**config.mk**
```make
export PLATFORM = ihp-sg13g2
export DESIGN_NAME = dice_result_stabilizer
export DESIGN_NICKNAME = d
export VERILOG_FILES = /design/src/rtl/dice_pkg.sv /design/src/rtl/sat_counter.sv /design/src/rtl/dice_result_stabilizer.sv
export SDC_FILE = /design/constraint.sdc
export NUM_CORES = 1
export LEC_CHECK = 0
export ABC_AREA = 0
export ABC_CLOCK_PERIOD_IN_PS = 2550
export BUFFER_PORTS_ARGS = -buffer_cell sg13g2_buf_4
export CORE_MARGIN = 17
export CORE_UTILIZATION = 41
export DETAILED_ROUTE_END_ITERATION = 8
export HOLD_SLACK_MARGIN = 0.08
export PLACE_DENSITY_LB_ADDON = 0.25
export SLEW_MARGIN = 10
export SYNTH_ARGS = -nofsm -noshare
export SYNTH_HDL_FRONTEND = slang
export SYNTH_SLANG_ARGS = --single-unit
```
**constraint.sdc**
```tcl
create_clock -name clk -period 2.55 [get_ports clk]
set_input_delay 0.51 -clock clk [delete_from_list [all_inputs] [get_ports clk]]
set_output_delay 0.51 -clock clk [all_outputs]
set_load 0.01 [all_outputs]
```
**src/rtl/dice_pkg.sv**
```systemverilog
// Shared types and constants for the dice result stabilizer.
// Holds the FSM state encoding, colour codes and default thresholds.
package dice_pkg;

   typedef enum logic [1:0] {
      S_IDLE    = 2'd0,
      S_TRACK   = 2'd1,
      S_FIRE    = 2'd2,
      S_LOCKOUT = 2'd3
   } state_e;

   localparam logic [1:0] COLOR_NONE = 2'd0;
   localparam logic [1:0] FACE1      = 2'd1;
   localparam logic [1:0] FACE2      = 2'd2;
   localparam logic [1:0] FACE3      = 2'd3;

   localparam int STABLE_FRAMES_DEF = 8;
   localparam int CLEAR_FRAMES_DEF  = 4;

endpackage

```
**src/rtl/sat_counter.sv**
```systemverilog
// Saturating up-counter with synchronous clear.
// clr and inc together load the value 1.
module sat_counter #(
   parameter int W   = 4,
   parameter int MAX = 8
) (
   input  logic         clk,
   input  logic         reset,
   input  logic         clr_i,
   input  logic         inc_i,
   output logic [W-1:0] count_o
);

   localparam logic [W-1:0] MAX_V = W'(MAX);
   localparam logic [W-1:0] ONE_V = W'(1);

   logic [W-1:0] count_q;
   logic [W-1:0] count_d;

   always_comb begin
      count_d = count_q;
      if (clr_i) begin
         count_d = inc_i ? ONE_V : '0;
      end else if (inc_i && count_q != MAX_V) begin
         count_d = count_q + ONE_V;
      end
   end

   always_ff @(posedge clk) begin
      if (reset) begin
         count_q <= '0;
      end else begin
         count_q <= count_d;
      end
   end

   assign count_o = count_q;

endmodule

```
**src/rtl/dice_result_stabilizer.sv**
```systemverilog
// Accepts a dice roll once the camera reports the same face for enough
// consecutive frames, then locks out until the tray is seen empty.
module dice_result_stabilizer
   import dice_pkg::*;
#(
   parameter int STABLE_FRAMES = STABLE_FRAMES_DEF,
   parameter int CLEAR_FRAMES  = CLEAR_FRAMES_DEF
) (
   input  logic       clk,
   input  logic       reset,
   input  logic       enable,
   input  logic       frame_done,
   input  logic [1:0] color_code,
   output logic       result_ready,
   output logic [1:0] stable_color,
   output logic       locked
);

   localparam int CW = $clog2(STABLE_FRAMES + 1);
   localparam int KW = $clog2(CLEAR_FRAMES + 1);
   localparam logic [CW-1:0] CNT_LAST = CW'(STABLE_FRAMES - 1);
   localparam logic [KW-1:0] CLR_LAST = KW'(CLEAR_FRAMES - 1);

   state_e     state_q;
   state_e     state_d;
   logic [1:0] cand_q;
   logic [1:0] cand_d;
   logic       result_ready_q;
   logic [1:0] stable_color_q;
   logic       locked_q;

   logic          cnt_clr;
   logic          cnt_inc;
   logic [CW-1:0] cnt;
   logic          clr_clr;
   logic          clr_inc;
   logic [KW-1:0] clr_cnt;

   sat_counter #(
      .W   (CW),
      .MAX (STABLE_FRAMES)
   ) u_cnt (
      .clk     (clk),
      .reset   (reset),
      .clr_i   (cnt_clr),
      .inc_i   (cnt_inc),
      .count_o (cnt)
   );

   sat_counter #(
      .W   (KW),
      .MAX (CLEAR_FRAMES)
   ) u_clr_cnt (
      .clk     (clk),
      .reset   (reset),
      .clr_i   (clr_clr),
      .inc_i   (clr_inc),
      .count_o (clr_cnt)
   );

   always_comb begin
      state_d = state_q;
      cand_d  = cand_q;
      cnt_clr = 1'b0;
      cnt_inc = 1'b0;
      clr_clr = 1'b0;
      clr_inc = 1'b0;
      unique case (state_q)
         S_IDLE: begin
            if (frame_done && enable && color_code != COLOR_NONE) begin
               cand_d  = color_code;
               cnt_clr = 1'b1;
               cnt_inc = 1'b1;
               state_d = S_TRACK;
            end
         end
         S_TRACK: begin
            // Dropping enable wins over a frame landing in the same cycle
            if (!enable) begin
               cnt_clr = 1'b1;
               state_d = S_IDLE;
            end else if (frame_done) begin
               if (color_code == COLOR_NONE) begin
                  cnt_clr = 1'b1;
                  state_d = S_IDLE;
               end else if (color_code == cand_q) begin
                  cnt_inc = 1'b1;
                  if (cnt >= CNT_LAST) begin
                     state_d = S_FIRE;
                  end
               end else begin
                  cand_d  = color_code;
                  cnt_clr = 1'b1;
                  cnt_inc = 1'b1;
               end
            end
         end
         S_FIRE: begin
            cnt_clr = 1'b1;
            clr_clr = 1'b1;
            state_d = S_LOCKOUT;
         end
         S_LOCKOUT: begin
            if (frame_done) begin
               if (color_code != COLOR_NONE) begin
                  clr_clr = 1'b1;
               end else if (clr_cnt >= CLR_LAST) begin
                  clr_clr = 1'b1;
                  state_d = S_IDLE;
               end else begin
                  clr_inc = 1'b1;
               end
            end
         end
         default: begin
            state_d = S_IDLE;
         end
      endcase
   end

   // Outputs are registered from the next state so they align with it
   always_ff @(posedge clk) begin
      if (reset) begin
         state_q        <= S_IDLE;
         cand_q         <= '0;
         result_ready_q <= 1'b0;
         stable_color_q <= '0;
         locked_q       <= 1'b0;
      end else begin
         state_q        <= state_d;
         cand_q         <= cand_d;
         result_ready_q <= (state_d == S_FIRE);
         locked_q       <= (state_d == S_LOCKOUT);
         if (state_d == S_FIRE) begin
            stable_color_q <= cand_d;
         end
      end
   end

   assign result_ready = result_ready_q;
   assign stable_color = stable_color_q;
   assign locked       = locked_q;

endmodule
```
==> results.py, run 1 <==
metrics = {
    "run_status": {
        "status": "completed",
    },
    "drt": {
        "viasPerCell": 5.92,
        "vias": 781,
        "drt_iter0_drc": 50,
        "final_antenna_net_count": 0,
        "firstDrtPassIters": 4,
        "wl_per_cell_um": 20.0,
        "drcViolationCount": 0,
        "wirelength_mm": 2.65,
    },
    "grt": {
        "grt_overflow": 0,
        "track_usage": 0.0463,
        "grt_pass1_vias": 805,
        "grt_first_pass_wirelength_mm": 4.60,
        "antenna_found_initial": 0,
        "grt_max_degree": 9,
    },
    "floorplanning": {
        "initial_core_util": 0.426,
        "die_area_sq_um": 9290,
        "core_area_sq_um": 3740,
        "fp.dieW_um": 96.4,
        "std_cell_rows": 16,
        "ioPinCount": 10,
        "fp.dieH_um": 96.4,
        "num_tap_cells": 0,
    },
    "clock_network": {
        "htree_levels": 2,
        "cts_tree": "built",
        "clk_pin_slew_ps": 50,
        "cts_inserted_buffers": 5,
        "cts_resized": 0,
        "clk_latency_ps": 190,
        "cts_buffer_depth": 2,
        "post-cts-setup-buffers": 0,
        "root_buffer": "buf_2",
        "cts.sinks": 15,
        "postCtsHoldBufs": 0,
    },
    "placement": {
        "dp_hpwl_mm": 2.00,
        "numPortBuffers": 9,
        "gp_congestion": 0.458,
    },
    "synth": {
        "synth-simple-area-share": 0.300,
        "synth_top_area_frac": 0.460,
        "synth_compound_area_frac": 0.133,
        "netlist_area_sq_um": 1600,
        "yosys.area_share.xor_xnor": 0.0455,
        "ys_types": 29,
        "synth_comb_area_leader": "simple AND/OR/NAND/NOR gates",
        "synth_area_leaders": "dfrbpq_1, a21oi_1, o21ai_1",
        "synth_seq_cells": 15,
        "synthMuxAreaShare": 0.0227,
        "dominantRegCellSynth": "dfrbpq_1",
        "yosysTopAreaCell": "dfrbpq_1",
        "avgSynthCellArea_sq_um": 15.7,
        "yosysWarnings": 1,
        "syn_inst": 102,
        "yosysSeqAreaShare": 0.460,
    },
    "finish": {
        "layout-drive-gt1-share": 0.114,
        "diodes": 0,
        "fillers": 228,
        "final_nets": 139,
        "mostFrequentLayoutCells": "dfrbpq_1, tiehi, a21oi_1, buf_4",
        "area_growth_pct": 18.1,
    },
    "worst_setup_path": {
        "arrival_ps": 1320,
        "start_kind": "input port",
        "cp_top_family": "simple AND/OR/NAND/NOR gates",
        "cp-end-kind": "flip-flop",
        "path_buf_inv": 1,
        "crit_type": "in2reg",
        "crit_fanout": 5,
        "required_ps": 2620,
        "worstPathCellList": "buf_4, xnor2_1, nand3_1, or4_1, mux2_1",
        "slowest_delay_ps": 270,
        "crit_slowest_cell": "or4_1",
    },
    "run": {
        "max_cap_viol_count": 0,
    },
    "timing": {
        "period_needed_ps": 1250,
        "fmax_mhz": 800,
        "setup_viol": 0,
        "period_share": 0.490,
        "tightest_slew_ps": 193,
        "rsz0062_at_grt": "no",
        "hold_viol": 0,
        "clock_skew_ps": 3.46,
        "drv_fanout": 0,
        "relSlewSlack": 0.923,
        "tns_ps": 0,
        "report.final.slew_viol_count": 0,
    },
    "power_and_ir_drop": {
        "combPwrFrac": 0.069,
        "peakVddDrop_v": 0.00164,
        "p_int_mw": 0.373,
        "design_power_total_mw": 0.449,
        "power.leakage_nw": 122,
        "clockPowerShare": 0.210,
        "cellPowerDensity_nw_per_um2": 238,
        "switchingPower_mw": 0.0759,
        "switching_share": 0.169,
        "seq_power_share": 0.720,
    },
    "worst_hold_path": {
        "min_path_type": "reg2reg",
    },
}
## layer usage
| metal | GRT usage | wire length (um) |
|---|---|---|
| Metal5 | 0 | 14 |
| Metal4 | 0 | 59 |
| Metal3 | 0.0733 | 1250 |
| Metal2 | 0.118 | 1320 |
## synth_stat cells, types with 2 or more instances
| cell type | n |
|---|---|
| dfrbpq_1 | 15 |
| a21oi_1 | 9 |
| nor2_1 | 7 |
| o21ai_1 | 7 |
| nand2b_1 | 6 |
| nor3_1 | 6 |
| nand2_1 | 5 |
| nor2b_1 | 5 |
| buf_1 | 4 |
| a221oi_1 | 3 |
| and2_1 | 3 |
| and3_1 | 3 |
| inv_1 | 3 |
| nand3_1 | 3 |
| nand3b_1 | 3 |
| xor2_1 | 3 |
| mux2_1 | 2 |
| or2_1 | 2 |
| or4_1 | 2 |
| xnor2_1 | 2 |
## flip-flops by register name (all words and copies together), names as in the netlist
register,cells
cand_q,2
u_cnt.count_o,4
stable_color,2
locked,1
u_clr_cnt.count_o,3
result_ready,1
state_q,2
## per-stage QoR
stage                     worst slack, ps  std cells   util  hold WS [ps]  area (sq um)
after detailed placement             1130        126  0.490           305          1830
after global placement               1150        126  0.490           295          1830
final                                1300        132  0.503           314          1890
after CTS                            1320        132  0.503           318          1890
after global routing                 1260        132  0.503           335          1890
after floorplan                      1350        116      -           274          1700
## path summary, 6_finish.rpt
kind | startpoint | end | slack (ps) | depth (start not counted)
worst max-delay path | color_code[0] | stable_color[0]$_SDFFE_PP0P_ | 1300 | 5
worst min-delay path | u_clr_cnt.count_o[1]$_SDFFE_PP0P_ | u_clr_cnt.count_o[1]$_SDFFE_PP0P_ | 310 | 2
worst max register to register | state_q[1]$_SDFF_PP0_ | stable_color[0]$_SDFFE_PP0P_ | 1460 | 4
worst min register to register | u_clr_cnt.count_o[1]$_SDFFE_PP0P_ | u_clr_cnt.count_o[1]$_SDFFE_PP0P_ | 310 | 2
## cell families after synthesis
family	Yosys count
simple gates	50
compound gates	21
flops	15
buf+inv	8
xor+xnor	5
mux	2
other cells	1
## worst min-delay path, cell delays in order (launching register included)
cell and delay [ps]:
dfrbpq_1 200, a21oi_1 50, nor3_1 40
## area by class of cell
class	count	area, sq um	area share
clock buffers	5	45.4	0.0241
multi-input cells	78	800	0.424
flip-flops and latches	15	735	0.390
tie cells	15	109	0.0577
clock inverters	1	5.44	0.00289
repair buffers	15	174	0.0924
inverters	3	16.3	0.00866
## power by group through the flow
stage | Sequential [mW] | Clock [mW] | Combinational, mW
floorplan | 0.327 | 0 | 0.0199
global placement | 0.328 | 0 | 0.0299
detailed placement | 0.328 | 0 | 0.0302
CTS | 0.324 | 0.0984 | 0.0305
global route | 0.323 | 0.108 | 0.0353
finish | 0.324 | 0.0945 | 0.0311
(Power assumes the default switching activity.)
==> run 2: changes to the inputs <==
Settings changed: ABC_CLOCK_PERIOD_IN_PS 2550 to 1020.
Clock period 2.55 ns to 1.02 ns, I/O delays scaled along.
==> run 2 against run 1 <==
- worst setup slack worse by 1300 ps
- register-to-register slack worse by 1400 ps
- clock power is 150% higher
- count of clock-buffer cells in the layout stayed put
- highest routed layer is now Metal4
==> results.py, run 2 (synthesis results as in run 1) <==
metrics = {
    "run_status": {
        "status": "completed",
    },
    "worst_setup_path": {
        "r2r-start": "u_cnt.count_o[1]$_SDFFE_PP0P_",
        "crit_slowest_cell": "or4_1",
        "crit_fanout": 4,
        "required_ps": 1080,
        "critPathLaunch": "u_cnt.count_o[1]$_SDFFE_PP0P_",
        "reg2reg_slack_ps": 40,
        "r2r_end": "stable_color[1]$_SDFFE_PP0P_",
        "cp_top_family": "simple AND/OR/NAND/NOR gates",
        "r2r_cells": 4,
        "worstPathCellList": "nand3_1, nor2b_2, or4_1, mux2_1",
        "crit_type": "reg2reg",
        "arrival_ps": 1040,
        "slowest_delay_ps": 280,
        "start_kind": "flip-flop",
        "path_buf_inv": 0,
        "path_depth": 4,
        "cp-end-kind": "flip-flop",
        "endpoint": "stable_color[1]$_SDFFE_PP0P_",
    },
    "finish": {
        "stdcell_area_sq_um": 2060,
        "diodes": 0,
        "largest_reg_flops": 4,
        "final_nets": 156,
        "area_growth_pct": 29.0,
        "stdcell_count": 149,
        "layout-drive-gt1-share": 0.168,
        "layout_commonest_cell": "buf_1",
        "mostFrequentLayoutCells": "buf_1, tiehi, dfrbpq_1",
    },
    "timing": {
        "period_needed_ps": 981,
        "rsz0062_at_grt": "yes",
        "report.final.slew_viol_count": 0,
        "drv_fanout": 0,
        "fin_ws_ps": 38.7,
        "relSlewSlack": 0.909,
        "clock_skew_ps": 8.17,
        "setup_viol": 0,
        "hold_viol": 0,
        "tightest_slew_ps": 229,
        "fmax_mhz": 1020,
        "period_share": 0.962,
    },
    "power_and_ir_drop": {
        "clockPowerShare": 0.205,
        "peakVddDrop_v": 0.0150,
        "seq_power_share": 0.707,
        "switching_share": 0.170,
        "power.leakage_nw": 115,
        "cellPowerDensity_nw_per_um2": 554,
        "combPwrFrac": 0.088,
        "p_int_mw": 0.948,
        "switchingPower_mw": 0.194,
    },
    "floorplanning": {
        "fp.dieH_um": 96.4,
        "fp.dieW_um": 96.4,
        "initial_core_util": 0.426,
        "std_cell_rows": 16,
        "ioPinCount": 10,
        "num_tap_cells": 0,
        "die_area_sq_um": 9290,
        "core_area_sq_um": 3740,
    },
    "placement": {
        "place_area_sq_um": 1960,
        "dp_hpwl_mm": 2.21,
        "gp_congestion": 0.460,
        "numPortBuffers": 9,
        "dp_cells": 139,
        "place_ws_ps": -23.5,
    },
    "clock_network": {
        "root_buffer": "buf_2",
        "cts_tree": "built",
        "postCtsHoldBufs": 0,
        "htree_levels": 2,
        "clk_latency_ps": 180,
        "cts.sinks": 15,
        "cts_buffer_depth": 2,
        "clk_pin_slew_ps": 50,
        "cts_inserted_buffers": 5,
    },
    "drt": {
        "wirelength_mm": 2.98,
        "drt-metal2-wl_mm": 1.44,
        "vias": 869,
        "wl_per_cell_um": 20.0,
        "wl_metal3_mm": 1.38,
        "drcViolationCount": 0,
        "firstDrtPassIters": 4,
        "final_antenna_net_count": 0,
        "viasPerCell": 5.83,
        "drt_iter0_drc": 68,
        "wl_metal4_um": 162,
    },
    "grt": {
        "grt_pass1_vias": 845,
        "grt_max_degree": 9,
        "grt_first_pass_wirelength_mm": 4.73,
        "grt_overflow": 0,
        "track_usage": 0.0479,
        "antenna_found_initial": 0,
    },
    "worst_hold_path": {
        "min_path_type": "in2reg",
        "hp-start": "reset",
    },
    "run": {
        "max_cap_viol_count": 0,
    },
}
## run 2: cell types whose count changed in the layout (fill, tap and decap cells not counted), sizes merged
cell,previous run,this run
buf,20,37
## run 2: through the flow
stage / util / total power [mW] / TNS (ps) / hold WS [ps]
2_1_floorplan: - / 0.868 / 0 / 265
3_3_place_gp: 0.524 / 0.912 / 0 / 299
3_5_place_dp: 0.524 / 0.914 / -39.0 / 299
4_1_cts: 0.537 / 1.14 / 0 / 169
5_1_grt: 0.550 / 1.18 / -34.3 / 161
6_report: 0.550 / 1.14 / 0 / 175
## run 2: how the worst min path moves through the flow
stage / endpoint / slack (ps) / cells after the start
3_3_place_gp: u_clr_cnt.count_o[1]$_SDFFE_PP0P_ / 300 / 2
6_report: state_q[0]$_SDFF_PP0_ / 180 / 2
2_1_floorplan: cand_q[0]$_SDFF_PP0_ / 260 / 1
4_1_cts: state_q[0]$_SDFF_PP0_ / 170 / 2
3_5_place_dp: u_clr_cnt.count_o[1]$_SDFFE_PP0P_ / 300 / 2
5_1_grt: state_q[0]$_SDFF_PP0_ / 160 / 2
## run 2: layer usage
metal / global-route usage / share of wire / vias to the layer above
Metal5: 0 / 0 / -
Metal4: 0 / 0.054 / 0
Metal2: 0.117 / 0.48 / 397
Metal1: - / - / 448
Metal3: 0.0792 / 0.46 / 24
## run 2: cell type report
type | instances | area, sq um
inverter | 3 | 16.3
tie | 15 | 109
clock inverter | 1 | 5.44
fill | 218 | 1690
timing repair buffer | 32 | 330
multi-input combinational | 78 | 813
sequential | 15 | 740
clock buffer | 5 | 45.4
## run 2: what timing repair did
action	in CTS	in global routing
endpoints found under the setup margin	0	6
gates resized for setup	0	6
setup buffers	0	4
## run 2: power by group through the flow
stage | Sequential, mW | Clock, mW | Combinational (mW)
2_1_floorplan | 0.818 | 0 | 0.0498
3_3_place_gp | 0.818 | 0 | 0.0946
3_5_place_dp | 0.818 | 0 | 0.0963
4_1_cts | 0.806 | 0.241 | 0.0972
5_1_grt | 0.806 | 0.259 | 0.112
6_report | 0.807 | 0.234 | 0.101
